===== config.mk =====
export PLATFORM = ihp-sg13g2
export DESIGN_NAME = alarm_ring
export DESIGN_NICKNAME = d
export VERILOG_FILES = /design/src/rtl/alarm_pkg.sv /design/src/rtl/alarm_key_edge.sv /design/src/rtl/alarm_ring.sv
export SDC_FILE = /design/constraint.sdc
export NUM_CORES = 1
export LEC_CHECK = 0
export ABC_CLOCK_PERIOD_IN_PS = 2000
export BUFFER_PORTS_ARGS = -buffer_cell sg13g2_buf_2
export CORE_UTILIZATION = 55
export CTS_CLUSTER_DIAMETER = 100
export DETAILED_ROUTE_END_ITERATION = 8
export GPL_TIMING_DRIVEN = 0
export MAX_ROUTING_LAYER = Metal4
export PLACE_DENSITY = 0.87
export SYNTH_ARGS = -nofsm -noshare
export SYNTH_HDL_FRONTEND = slang
export SYNTH_SLANG_ARGS = --single-unit

===== constraint.sdc =====
create_clock -name clk_1 -period 2 [get_ports clk_1]
set_input_delay 0.2 -clock clk_1 [delete_from_list [all_inputs] [get_ports clk_1]]
set_output_delay 0.2 -clock clk_1 [all_outputs]
set_load 0.01 [all_outputs]

===== src/rtl/alarm_pkg.sv =====
// rtl/alarm_pkg.sv - shared state encoding, parameter defaults and counter widths for the alarm ring block
package alarm_pkg;

  localparam logic [1:0] ST_IDLE   = 2'd0;
  localparam logic [1:0] ST_RING   = 2'd1;
  localparam logic [1:0] ST_SNOOZE = 2'd2;

  localparam int RING_SEC_DEF   = 60;
  localparam int SNOOZE_SEC_DEF = 300;
  localparam int MAX_SNOOZE_DEF = 3;

  localparam int RING_CNT_W = 6;
  localparam int SNZ_CNT_W  = 9;

endpackage


===== src/rtl/alarm_key_edge.sv =====
// rtl/alarm_key_edge.sv - one-bit key history register producing a single-cycle rising pulse
module alarm_key_edge (
  input  logic clk_1,
  input  logic ncr,
  input  logic key,
  output logic pulse
);

  logic key_q;

  always_ff @(posedge clk_1 or negedge ncr) begin
    if (!ncr) begin
      key_q <= 1'b0;
    end else begin
      key_q <= key;
    end
  end

  // A held key yields exactly one pulse, on the first edge it is seen high.
  assign pulse = key & ~key_q;

endmodule


===== src/rtl/alarm_ring.sv =====
// rtl/alarm_ring.sv - BCD alarm comparator and ring/snooze state machine driving buzzer and status
module alarm_ring
  import alarm_pkg::*;
#(
  parameter int RING_SEC   = RING_SEC_DEF,
  parameter int SNOOZE_SEC = SNOOZE_SEC_DEF,
  parameter int MAX_SNOOZE = MAX_SNOOZE_DEF
) (
  input  logic       clk_1,
  input  logic       ncr,
  input  logic [7:0] Hour,
  input  logic [7:0] Minute,
  input  logic [7:0] Second,
  input  logic [7:0] AHour,
  input  logic [7:0] AMinute,
  input  logic       alarm_en,
  input  logic       key_stop,
  input  logic       key_snooze,
  output logic       buzzer,
  output logic       ringing,
  output logic       snoozing,
  output logic [1:0] snooze_left
);

  localparam logic [RING_CNT_W-1:0] RING_LAST  = RING_CNT_W'(RING_SEC - 1);
  localparam logic [SNZ_CNT_W-1:0]  SNZ_RELOAD = SNZ_CNT_W'(SNOOZE_SEC - 1);
  localparam logic [1:0]            LEFT_INIT  = 2'(MAX_SNOOZE);

  logic                  stop_p;
  logic                  snz_p;
  logic                  match;
  logic [1:0]            state;
  logic [1:0]            state_n;
  logic [RING_CNT_W-1:0] ring_cnt;
  logic [RING_CNT_W-1:0] ring_cnt_n;
  logic [SNZ_CNT_W-1:0]  snz_cnt;
  logic [SNZ_CNT_W-1:0]  snz_cnt_n;
  logic [1:0]            left_n;

  alarm_key_edge u_stop_edge (
    .clk_1 (clk_1),
    .ncr   (ncr),
    .key   (key_stop),
    .pulse (stop_p)
  );

  alarm_key_edge u_snz_edge (
    .clk_1 (clk_1),
    .ncr   (ncr),
    .key   (key_snooze),
    .pulse (snz_p)
  );

  // BCD bytes compare directly; no binary conversion is needed for equality.
  assign match = alarm_en & (Hour == AHour) & (Minute == AMinute) & (Second == 8'h00);

  always_comb begin
    state_n    = state;
    ring_cnt_n = ring_cnt;
    snz_cnt_n  = snz_cnt;
    left_n     = snooze_left;
    case (state)
      ST_IDLE: begin
        if (match) begin
          state_n    = ST_RING;
          ring_cnt_n = '0;
          left_n     = LEFT_INIT;
        end
      end
      ST_RING: begin
        if (!alarm_en || stop_p) begin
          state_n = ST_IDLE;
        end else if (snz_p) begin
          if (snooze_left != 2'd0) begin
            state_n   = ST_SNOOZE;
            left_n    = snooze_left - 2'd1;
            snz_cnt_n = SNZ_RELOAD;
          end else begin
            state_n = ST_IDLE;
          end
        end else if (ring_cnt == RING_LAST) begin
          state_n = ST_IDLE;
        end else begin
          ring_cnt_n = ring_cnt + 1'b1;
        end
      end
      ST_SNOOZE: begin
        if (!alarm_en || stop_p) begin
          state_n = ST_IDLE;
        end else if (snz_cnt == '0) begin
          state_n    = ST_RING;
          ring_cnt_n = '0;
        end else begin
          snz_cnt_n = snz_cnt - 1'b1;
        end
      end
      default: state_n = ST_IDLE;
    endcase
  end

  // Outputs are registered from next-state values so they line up with the state flop.
  always_ff @(posedge clk_1 or negedge ncr) begin
    if (!ncr) begin
      state       <= ST_IDLE;
      ring_cnt    <= '0;
      snz_cnt     <= '0;
      snooze_left <= LEFT_INIT;
      buzzer      <= 1'b0;
      ringing     <= 1'b0;
      snoozing    <= 1'b0;
    end else begin
      state       <= state_n;
      ring_cnt    <= ring_cnt_n;
      snz_cnt     <= snz_cnt_n;
      snooze_left <= left_n;
      buzzer      <= (state_n == ST_RING) & ~ring_cnt_n[0];
      ringing     <= (state_n == ST_RING);
      snoozing    <= (state_n == ST_SNOOZE);
    end
  end

endmodule


==> results of run 1 <==
==> Yosys cell counts <==
cell	count	area [um2]
a21o_1	1	12.7
a21oi_1	9	81.6
a221oi_1	1	14.5
a22oi_1	2	21.7
and2_1	4	36.3
and3_1	2	25.4
and4_1	1	14.5
buf_4	2	29.0
dfrbpq_1	22	1080
inv_1	7	38.1
inv_2	1	7.26
mux2_1	2	36.3
nand2_1	10	72.6
nand2b_1	5	45.4
nand2b_2	1	14.5
nand3_1	4	36.3
nand3b_1	1	12.7
nand4_1	7	76.2
nor2_1	10	72.6
nor2_2	1	10.9
nor2b_1	5	45.4
nor2b_2	1	12.7
nor3_1	6	54.4
nor4_1	3	32.7
nor4_2	2	43.5
o21ai_1	18	163
or2_1	2	18.1
or3_1	1	12.7
or3_2	1	14.5
or4_1	1	14.5
xnor2_1	5	72.6
xor2_1	11	160
==> worst max-delay path by stage <==
| stage | endpoint | cells past startpoint | slack [ns] | startpoint |
|---|---|---|---|---|
| finish | ring_cnt[1]$_DFFE_PN0P_ | 9 | 0.56 | state[0]$_DFF_PN0_ |
| global route | ring_cnt[1]$_DFFE_PN0P_ | 9 | 0.47 | state[0]$_DFF_PN0_ |
| CTS | ring_cnt[1]$_DFFE_PN0P_ | 9 | 0.56 | state[0]$_DFF_PN0_ |
| detailed placement | ring_cnt[1]$_DFFE_PN0P_ | 9 | 0.58 | state[0]$_DFF_PN0_ |
| global placement | ring_cnt[1]$_DFFE_PN0P_ | 8 | 0.70 | AHour[6] |
| floorplan | ring_cnt[1]$_DFFE_PN0P_ | 8 | 0.83 | state[0]$_DFF_PN0_ |
==> power by group through the flow <==
stage | logic, mW | registers, mW | clock network (mW)
finish | 0.0736 | 0.594 | 0.142
global route | 0.0793 | 0.593 | 0.162
CTS | 0.0731 | 0.594 | 0.147
detailed placement | 0.0729 | 0.604 | 0
global placement | 0.0680 | 0.604 | 0
floorplan | 0.0292 | 0.603 | 0
==> registers in the layout, summed over array words and instances (netlist names) <==
register / cells
buzzer: 1
state: 1
snoozing: 1
ring_cnt: 6
snz_cnt: 9
u_stop_edge.key_q: 1
snooze_left: 2
u_snz_edge.key_q: 1
==> stage by stage <==
stage	area, um2	utilization
floorplan	2380	-
global placement	2830	0.673
detailed placement	2860	0.682
CTS	2920	0.696
global route	2920	0.696
finish	2920	0.696
==> logic make-up after synthesis <==
| kind of cell | synth area share |
|---|---|
| flops | 0.453 |
| xor+xnor | 0.0976 |
| compound gates | 0.123 |
| mux | 0.0152 |
| simple gates | 0.280 |
| buf+inv | 0.0313 |
==> metal layers <==
layer / part of all wire / global-route usage / wire length (um) / up-vias
Metal5: 0 / - / 0 / -
Metal4: 0.031 / 0 / 155 / 0
Metal3: 0.34 / 0.0957 / 1700 / 31
Metal2: 0.62 / 0.208 / 3070 / 560
Metal1: - / - / - / 660
==> worst max-delay path, stage by stage (launching register included) <==
cell and delay, ns:
dfrbpq_1 0.26, nor2b_1 0.15, and4_1 0.18, buf_4 0.09, buf_1 0.14, a22oi_1 0.11
o21ai_1 0.06, buf_4 0.14, and3_1 0.12, a221oi_1 0.06
==> area by class of cell <==
type	instances	area share
timing repair buffer	54	0.165
multi-input combinational	117	0.421
inverter	8	0.0155
clock buffer	5	0.0155
sequential	22	0.369
clock inverter	2	0.00373
buffer	2	0.00995
==> results.py, run 1 <==
metrics = {
    "flow_run": {
        "cap_violations": 0,
    },
    "floorplan": {
        "dieArea_um2": 10200,
        "core_um2": 4190,
        "initial_utilization": 0.567,
        "die_x_um": 101,
        "ios": 50,
        "num_tap_cells": 0,
        "die_y_um": 101,
        "rows": 17,
    },
    "power": {
        "peakVddDrop_uv": 2350,
        "combPwrFrac": 0.091,
        "power.density_nw_per_um2": 277,
        "pwr-share-seq": 0.734,
        "cellLeakagePower_nw": 97.5,
        "swShare": 0.155,
        "internal-power_mw": 0.684,
        "p_clk_frac": 0.175,
        "power_mw": 0.809,
        "switching_power_mw": 0.126,
    },
    "clock_network": {
        "path_clk_slew_ns": 0.06,
        "cts-root-buf": "buf_2",
        "cts_setup_buffers": 0,
        "cts_sinks": 22,
        "htree_num_levels": 2,
        "cts_tree": "built",
        "clock_latency_ns": 0.20,
        "cts_resized": 0,
        "clockBufferDepth": 2,
        "cts_hold_buf": 0,
        "numCtsBuffers": 5,
    },
    "timing": {
        "drv_slew": 0,
        "timing.slew.headroom": 0.901,
        "worst_pin_slew_ns": 0.248,
        "setup_tns_ns": 0,
        "worst_hold_slack_ns": 0.102,
        "drv_fanout": 0,
        "finalHoldViolCount": 0,
        "skew_ns": 0.00724,
        "rsz0062_at_grt": "no",
        "fin_crit_sh": 0.722,
        "timing.fmax_mhz": 692,
        "layout_setup_ws_ns": 0.556,
        "setup_viol": 0,
        "finalCriticalPeriod_ns": 1.44,
    },
    "critical_path": {
        "r2r_start": "state[0]$_DFF_PN0_",
        "cp.arrival_ns": 1.51,
        "required_ns": 2.07,
        "r2r_slack_ns": 0.56,
        "worstSetupPathType": "flip-flop to flip-flop",
        "cp-start-kind": "flip-flop",
        "endpoint_kind": "flip-flop",
        "worst-path-max-fanout": 8,
        "timing.reg2reg.worst_path_depth": 9,
        "r2r-end": "ring_cnt[1]$_DFFE_PN0P_",
    },
    "place": {
        "hpwl_um": 4200,
        "post-place-cells": 203,
        "numPortBuffers": 49,
        "pre_cts_slack_ns": 0.585,
        "gp_congestion": 0.609,
    },
    "route": {
        "wl_per_cell_um": 23.4,
        "num_vias": 1251,
        "first_pass_iters": 4,
        "final_antenna_net_count": 0,
        "drt-total-wl_um": 4920,
        "drc_errors": 0,
        "drt_iter0_drc": 86,
        "via_per_inst": 5.96,
    },
    "worst_hold_path": {
        "hold_end": "u_stop_edge.key_q$_DFF_PN0_",
        "whs_path_depth": 1,
        "hp-class": "input port to flip-flop",
        "min_from": "key_stop",
    },
    "final_layout": {
        "n_antenna_cell": 0,
        "drive_gt1_frac": 0.300,
        "layout.nets": 255,
        "seqCellArea_um2": 1080,
        "final_cell_mix": "54 x buf_2, 22 x dfrbpq_1, 18 x o21ai_1",
        "syn2layout_area_growth_pct": 22.6,
        "layoutNonFillerInstCount": 210,
        "layout_commonest_cell": "buf_2",
        "fill_cells": 207,
        "multi_input_area_um2": 1230,
    },
    "logic_synthesis": {
        "synth_fp_nets": 194,
        "synth_area_um2": 2380,
        "yosysSeqAreaShare": 0.453,
        "synth_cell_types": 32,
        "avgSynthCellArea_um2": 16.0,
        "netlist_instances": 149,
        "yosys_warnings": 1,
        "synth-seq-cells": 22,
    },
    "global_routing": {
        "antenna_found_initial": 0,
        "grt_pass1_wl_um": 7730,
        "grt_use_total": 0.101,
        "overflow": 0,
        "first_global_vias": 1235,
        "grt_max_degree": 9,
    },
    "outcome": {
        "status": "finished, final reports clean",
    },
}
Power figures use the tool's default switching activity.
==> inputs of run 2 (changes only) <==
Settings changed: ABC_CLOCK_PERIOD_IN_PS 2000 to 1300, CORE_UTILIZATION 55 to 46, PLACE_DENSITY 0.87 to 0.77.
Clock period 2 ns to 1.3 ns, I/O delays scaled along.
==> results.py, run 2 (synthesis results as in run 1) <==
metrics = {
    "route": {
        "via_per_inst": 5.88,
        "dr_wl_metal4_um": 46,
        "metal2Wirelength_um": 3300,
        "wl_per_cell_um": 23.8,
        "route.metal3.wl_um": 1880,
        "final_antenna_net_count": 0,
        "first_pass_iters": 4,
        "drt_iter0_drc": 74,
        "drc_errors": 0,
        "drt-total-wl_um": 5230,
        "num_vias": 1293,
    },
    "place": {
        "gp_congestion": 0.607,
        "hpwl_um": 4190,
        "placed_cell_area_um2": 2860,
        "numPortBuffers": 49,
        "post-place-cells": 203,
        "pre_cts_slack_ns": -0.152,
    },
    "clock_network": {
        "cts_sinks": 22,
        "clock_latency_ns": 0.19,
        "cts_hold_buf": 0,
        "clockBufferDepth": 2,
        "htree_num_levels": 2,
        "path_clk_slew_ns": 0.04,
        "cts_tree": "built",
        "cts-root-buf": "buf_4",
        "numCtsBuffers": 5,
    },
    "critical_path": {
        "required_ns": 1.36,
        "r2r_start": "snz_cnt[1]$_DFFE_PN0P_",
        "cp.arrival_ns": 1.28,
        "endpoint_kind": "flip-flop",
        "cp-start-kind": "flip-flop",
        "crit_start": "snz_cnt[1]$_DFFE_PN0P_",
        "worst-path-max-fanout": 7,
        "path_cells": "or4_1 > nor4_2 > a22oi_1 > o21ai_1 > buf_4 > and3_1 > a221oi_1",
        "worstSetupPathType": "flip-flop to flip-flop",
        "critical-path-max-stage-delay_ns": 0.26,
        "cp_slowest_cell": "or4_1",
    },
    "final_layout": {
        "top_register": "snz_cnt",
        "layout.nets": 265,
        "n_antenna_cell": 0,
        "largest_reg_flops": 9,
        "layoutNonFillerInstCount": 220,
        "reg_top3": "snz_cnt (9), ring_cnt (6), snooze_left (2)",
        "final_core_util": 0.625,
        "final_cell_mix": "49 x buf_2, 21 x dfrbpq_1, 18 x o21ai_1",
        "syn2layout_area_growth_pct": 27.8,
        "design_area_um2": 3040,
        "layout_commonest_cell": "buf_2",
        "drive_gt1_frac": 0.305,
    },
    "floorplan": {
        "rows": 18,
        "ios": 50,
        "die_y_um": 107,
        "num_tap_cells": 0,
        "die_x_um": 107,
        "core_um2": 4870,
        "initial_utilization": 0.489,
        "dieArea_um2": 11400,
    },
    "worst_hold_path": {
        "hp-class": "input port to flip-flop",
        "min_from": "key_snooze",
    },
    "global_routing": {
        "first_global_vias": 1333,
        "grt_pass1_wl_um": 8320,
        "grt_max_degree": 9,
        "antenna_found_initial": 0,
        "grt_use_total": 0.0925,
        "overflow": 0,
    },
    "timing": {
        "worst_pin_slew_ns": 0.231,
        "finalHoldViolCount": 0,
        "fin_crit_sh": 0.937,
        "timing.fmax_mhz": 821,
        "skew_ns": 0.00336,
        "timing.slew.headroom": 0.908,
        "drv_fanout": 0,
        "setup_tns_ns": 0,
        "layout_setup_ws_ns": 0.0823,
        "drv_slew": 0,
        "setup_viol": 0,
        "worst_hold_slack_ns": 0.0374,
        "finalCriticalPeriod_ns": 1.22,
    },
    "power": {
        "power_mw": 1.33,
        "peakVddDrop_uv": 2480,
        "cellLeakagePower_nw": 130,
        "power.density_nw_per_um2": 437,
    },
    "flow_run": {
        "cap_violations": 0,
    },
    "outcome": {
        "status": "finished, final reports clean",
    },
}
run 2: worst paths after layout:
check	depth (start not counted)	slack [ns]	to
max	7	0.08	ring_cnt[1]$_DFFE_PN0P_
min	1	0.04	u_snz_edge.key_q$_DFF_PN0_
max reg2reg	7	0.08	ring_cnt[1]$_DFFE_PN0P_
min reg2reg	2	0.31	ring_cnt[5]$_DFFE_PN0P_
max in group asynchronous	3	0.76	ring_cnt[3]$_DFFE_PN0P_
min in group asynchronous	2	0.25	snz_cnt[6]$_DFFE_PN0P_
run 2: what timing repair did:
action,CTS,global route
setup buffers,4,7
setup endpoints to repair,8,14
resized for setup,4,3
pin swaps,0,6
gates cloned,0,0
run 2: per-layer routing:
metal   GRT usage  vias to the layer above  part of all wire
Metal4          0                        0            0.0088
Metal3     0.0906                       14              0.36
Metal1          -                      683                 -
Metal5          -                        -                 0
Metal2      0.188                      596              0.63
run 2: worst max-delay path: cells and delay by family, from the launching register on:
family	cells	cell delay, ns
flip-flops	1	0.20
AND/OR/NAND/NOR	3	0.53
AO/OA/AOI/OAI	3	0.23
buffers and inverters	1	0.13
run 2: area by class of cell:
class,instances,area [um2]
fillers,262,1820
flip-flops and latches,22,1080
clock inverters,2,10.9
clock buffers,5,72.6
plain buffers,1,14.5
inverters,8,45.4
repair buffers,65,577
multi-input cells,117,1240
run 2: report_power, final:
part | switching [mW] | internal [mW] | total, mW
registers | 0.00707 | 0.912 | 0.919
clock network | 0.152 | 0.146 | 0.298
logic | 0.0499 | 0.0642 | 0.114
total | 0.209 | 1.12 | 1.33
==> inputs of run 3 (changes only) <==
==> constraint.sdc (replaced) <==
create_clock -name clk_1 -period 1.3 [get_ports clk_1]
set_input_delay 0.065 -clock clk_1 [delete_from_list [all_inputs] [get_ports clk_1]]
set_output_delay 0.065 -clock clk_1 [all_outputs]
set_load 0.01 [all_outputs]
==> results.py, run 3 (synthesis results as in run 1) <==
metrics = {
    "floorplan": {
        "dieArea_um2": 11400,
        "rows": 18,
        "initial_utilization": 0.489,
        "num_tap_cells": 0,
        "die_y_um": 107,
        "core_um2": 4870,
        "die_x_um": 107,
        "ios": 50,
    },
    "clock_network": {
        "htree_num_levels": 2,
        "clockBufferDepth": 2,
        "clock_latency_ns": 0.19,
        "cts_tree": "built",
        "numCtsBuffers": 5,
        "cts_sinks": 22,
        "cts-root-buf": "buf_4",
        "path_clk_slew_ns": 0.05,
    },
    "timing": {
        "fin_crit_sh": 0.939,
        "finalCriticalPeriod_ns": 1.22,
        "finalHoldViolCount": 0,
        "timing.fmax_mhz": 819,
        "drv_fanout": 0,
        "layout_setup_ws_ns": 0.0796,
        "setup_viol": 0,
        "drv_slew": 0,
        "worst_hold_slack_ns": 0.185,
        "worst_pin_slew_ns": 0.235,
        "timing.slew.headroom": 0.906,
        "skew_ns": 0.00429,
        "setup_tns_ns": 0,
    },
    "route": {
        "wl_per_cell_um": 23.6,
        "num_vias": 1297,
        "drt_iter0_drc": 51,
        "final_antenna_net_count": 0,
        "drt-total-wl_um": 5240,
        "via_per_inst": 5.84,
        "drc_errors": 0,
        "first_pass_iters": 4,
    },
    "power": {
        "internal-power_mw": 1.13,
        "pwr-share-seq": 0.689,
        "switching_power_mw": 0.207,
        "power_mw": 1.33,
        "swShare": 0.156,
        "p_clk_frac": 0.223,
        "power.density_nw_per_um2": 433,
        "cellLeakagePower_nw": 129,
        "combPwrFrac": 0.088,
        "peakVddDrop_uv": 2940,
    },
    "final_layout": {
        "layout.nets": 267,
        "layoutNonFillerInstCount": 222,
        "syn2layout_area_growth_pct": 29.2,
        "final_core_util": 0.632,
        "reg_top3": "snz_cnt (9), ring_cnt (6), snooze_left (2)",
        "design_area_um2": 3080,
        "drive_gt1_frac": 0.302,
        "n_antenna_cell": 0,
        "final_cell_mix": "49 x buf_2, 21 x dfrbpq_1, 18 x o21ai_1",
        "top_register": "snz_cnt",
        "largest_reg_flops": 9,
        "layout_commonest_cell": "buf_2",
    },
    "critical_path": {
        "critical-path-max-stage-delay_ns": 0.26,
        "path_cells": "or4_1 > nor4_2 > a22oi_1 > o21ai_1 > buf_4 > and3_1 > a221oi_1",
        "worst-path-max-fanout": 7,
        "cp_slowest_cell": "or4_1",
        "endpoint_kind": "flip-flop",
        "worstSetupPathType": "flip-flop to flip-flop",
        "cp.arrival_ns": 1.28,
        "required_ns": 1.36,
        "cp-start-kind": "flip-flop",
    },
    "global_routing": {
        "overflow": 0,
        "first_global_vias": 1332,
        "grt_max_degree": 9,
        "grt_use_total": 0.0928,
        "antenna_found_initial": 0,
        "grt_pass1_wl_um": 8340,
    },
    "place": {
        "gp_congestion": 0.607,
        "numPortBuffers": 49,
        "placed_cell_area_um2": 2860,
        "post-place-cells": 203,
        "hpwl_um": 4190,
        "pre_cts_slack_ns": -0.152,
    },
    "flow_run": {
        "cap_violations": 0,
    },
    "outcome": {
        "status": "finished, final reports clean",
    },
    "worst_hold_path": {
        "hp-class": "input port to async pin",
    },
}
[run 3: cell count changes in the layout (fill, tap and decap cells not counted), sizes merged]
cell	previous run	this run
dlygate4sd3	0	2
[run 3: power by group through the flow]
stage               clock network, mW  logic [mW]  registers [mW]
floorplan                           0      0.0449           0.928
global placement                    0       0.105           0.929
detailed placement                  0       0.112           0.930
CTS                             0.307       0.116           0.918
global route                    0.335       0.128           0.918
finish                          0.297       0.118           0.919
[run 3: routing by layer]
layer	wire length, um	track usage	up-vias
Metal5	0	-	-
Metal4	86	0	0
Metal3	1870	0.0906	21
Metal2	3280	0.188	589
Metal1	-	-	687
[run 3: worst paths after layout]
kind / depth (start not counted) / startpoint / end / slack (ns)
hold / removal: 2 / ncr / snz_cnt[6]$_DFFE_PN0P_ / 0.19
setup reg to reg: 7 / snz_cnt[1]$_DFFE_PN0P_ / ring_cnt[1]$_DFFE_PN0P_ / 0.08
min in group clk_1: 4 / alarm_en / snz_cnt[8]$_DFFE_PN0P_ / 0.19
hold reg to reg: 2 / ring_cnt[5]$_DFFE_PN0P_ / ring_cnt[5]$_DFFE_PN0P_ / 0.30
max in group asynchronous: 3 / ncr / ring_cnt[3]$_DFFE_PN0P_ / 0.81
setup / recovery: 7 / snz_cnt[1]$_DFFE_PN0P_ / ring_cnt[1]$_DFFE_PN0P_ / 0.08
[run 3: final cells by class]
cell class              count  area (um2)
inverters                   8        45.4
fillers                   257        1790
multi-input cells         117        1240
repair buffers             67         610
flip-flops and latches     22        1080
clock buffers               5        72.6
clock inverters             2        10.9
plain buffers               1        14.5
[run 3: critical path, delay by kind of cell, from the launching register on]
family / cells / cell delay, ns
and+or+nand+nor: 3 / 0.53
AOI/OAI and AO/OA: 3 / 0.23
DFF: 1 / 0.20
buffers and inverters: 1 / 0.13
[run 3: timing repair]
item                       in CTS  in global routing
resized for setup               4                  3
setup buffers                   4                  7
hold buffers                    2                  0
hold endpoints to repair        2                  0
setup endpoints to repair       8                 14
pin swaps                       0                  6
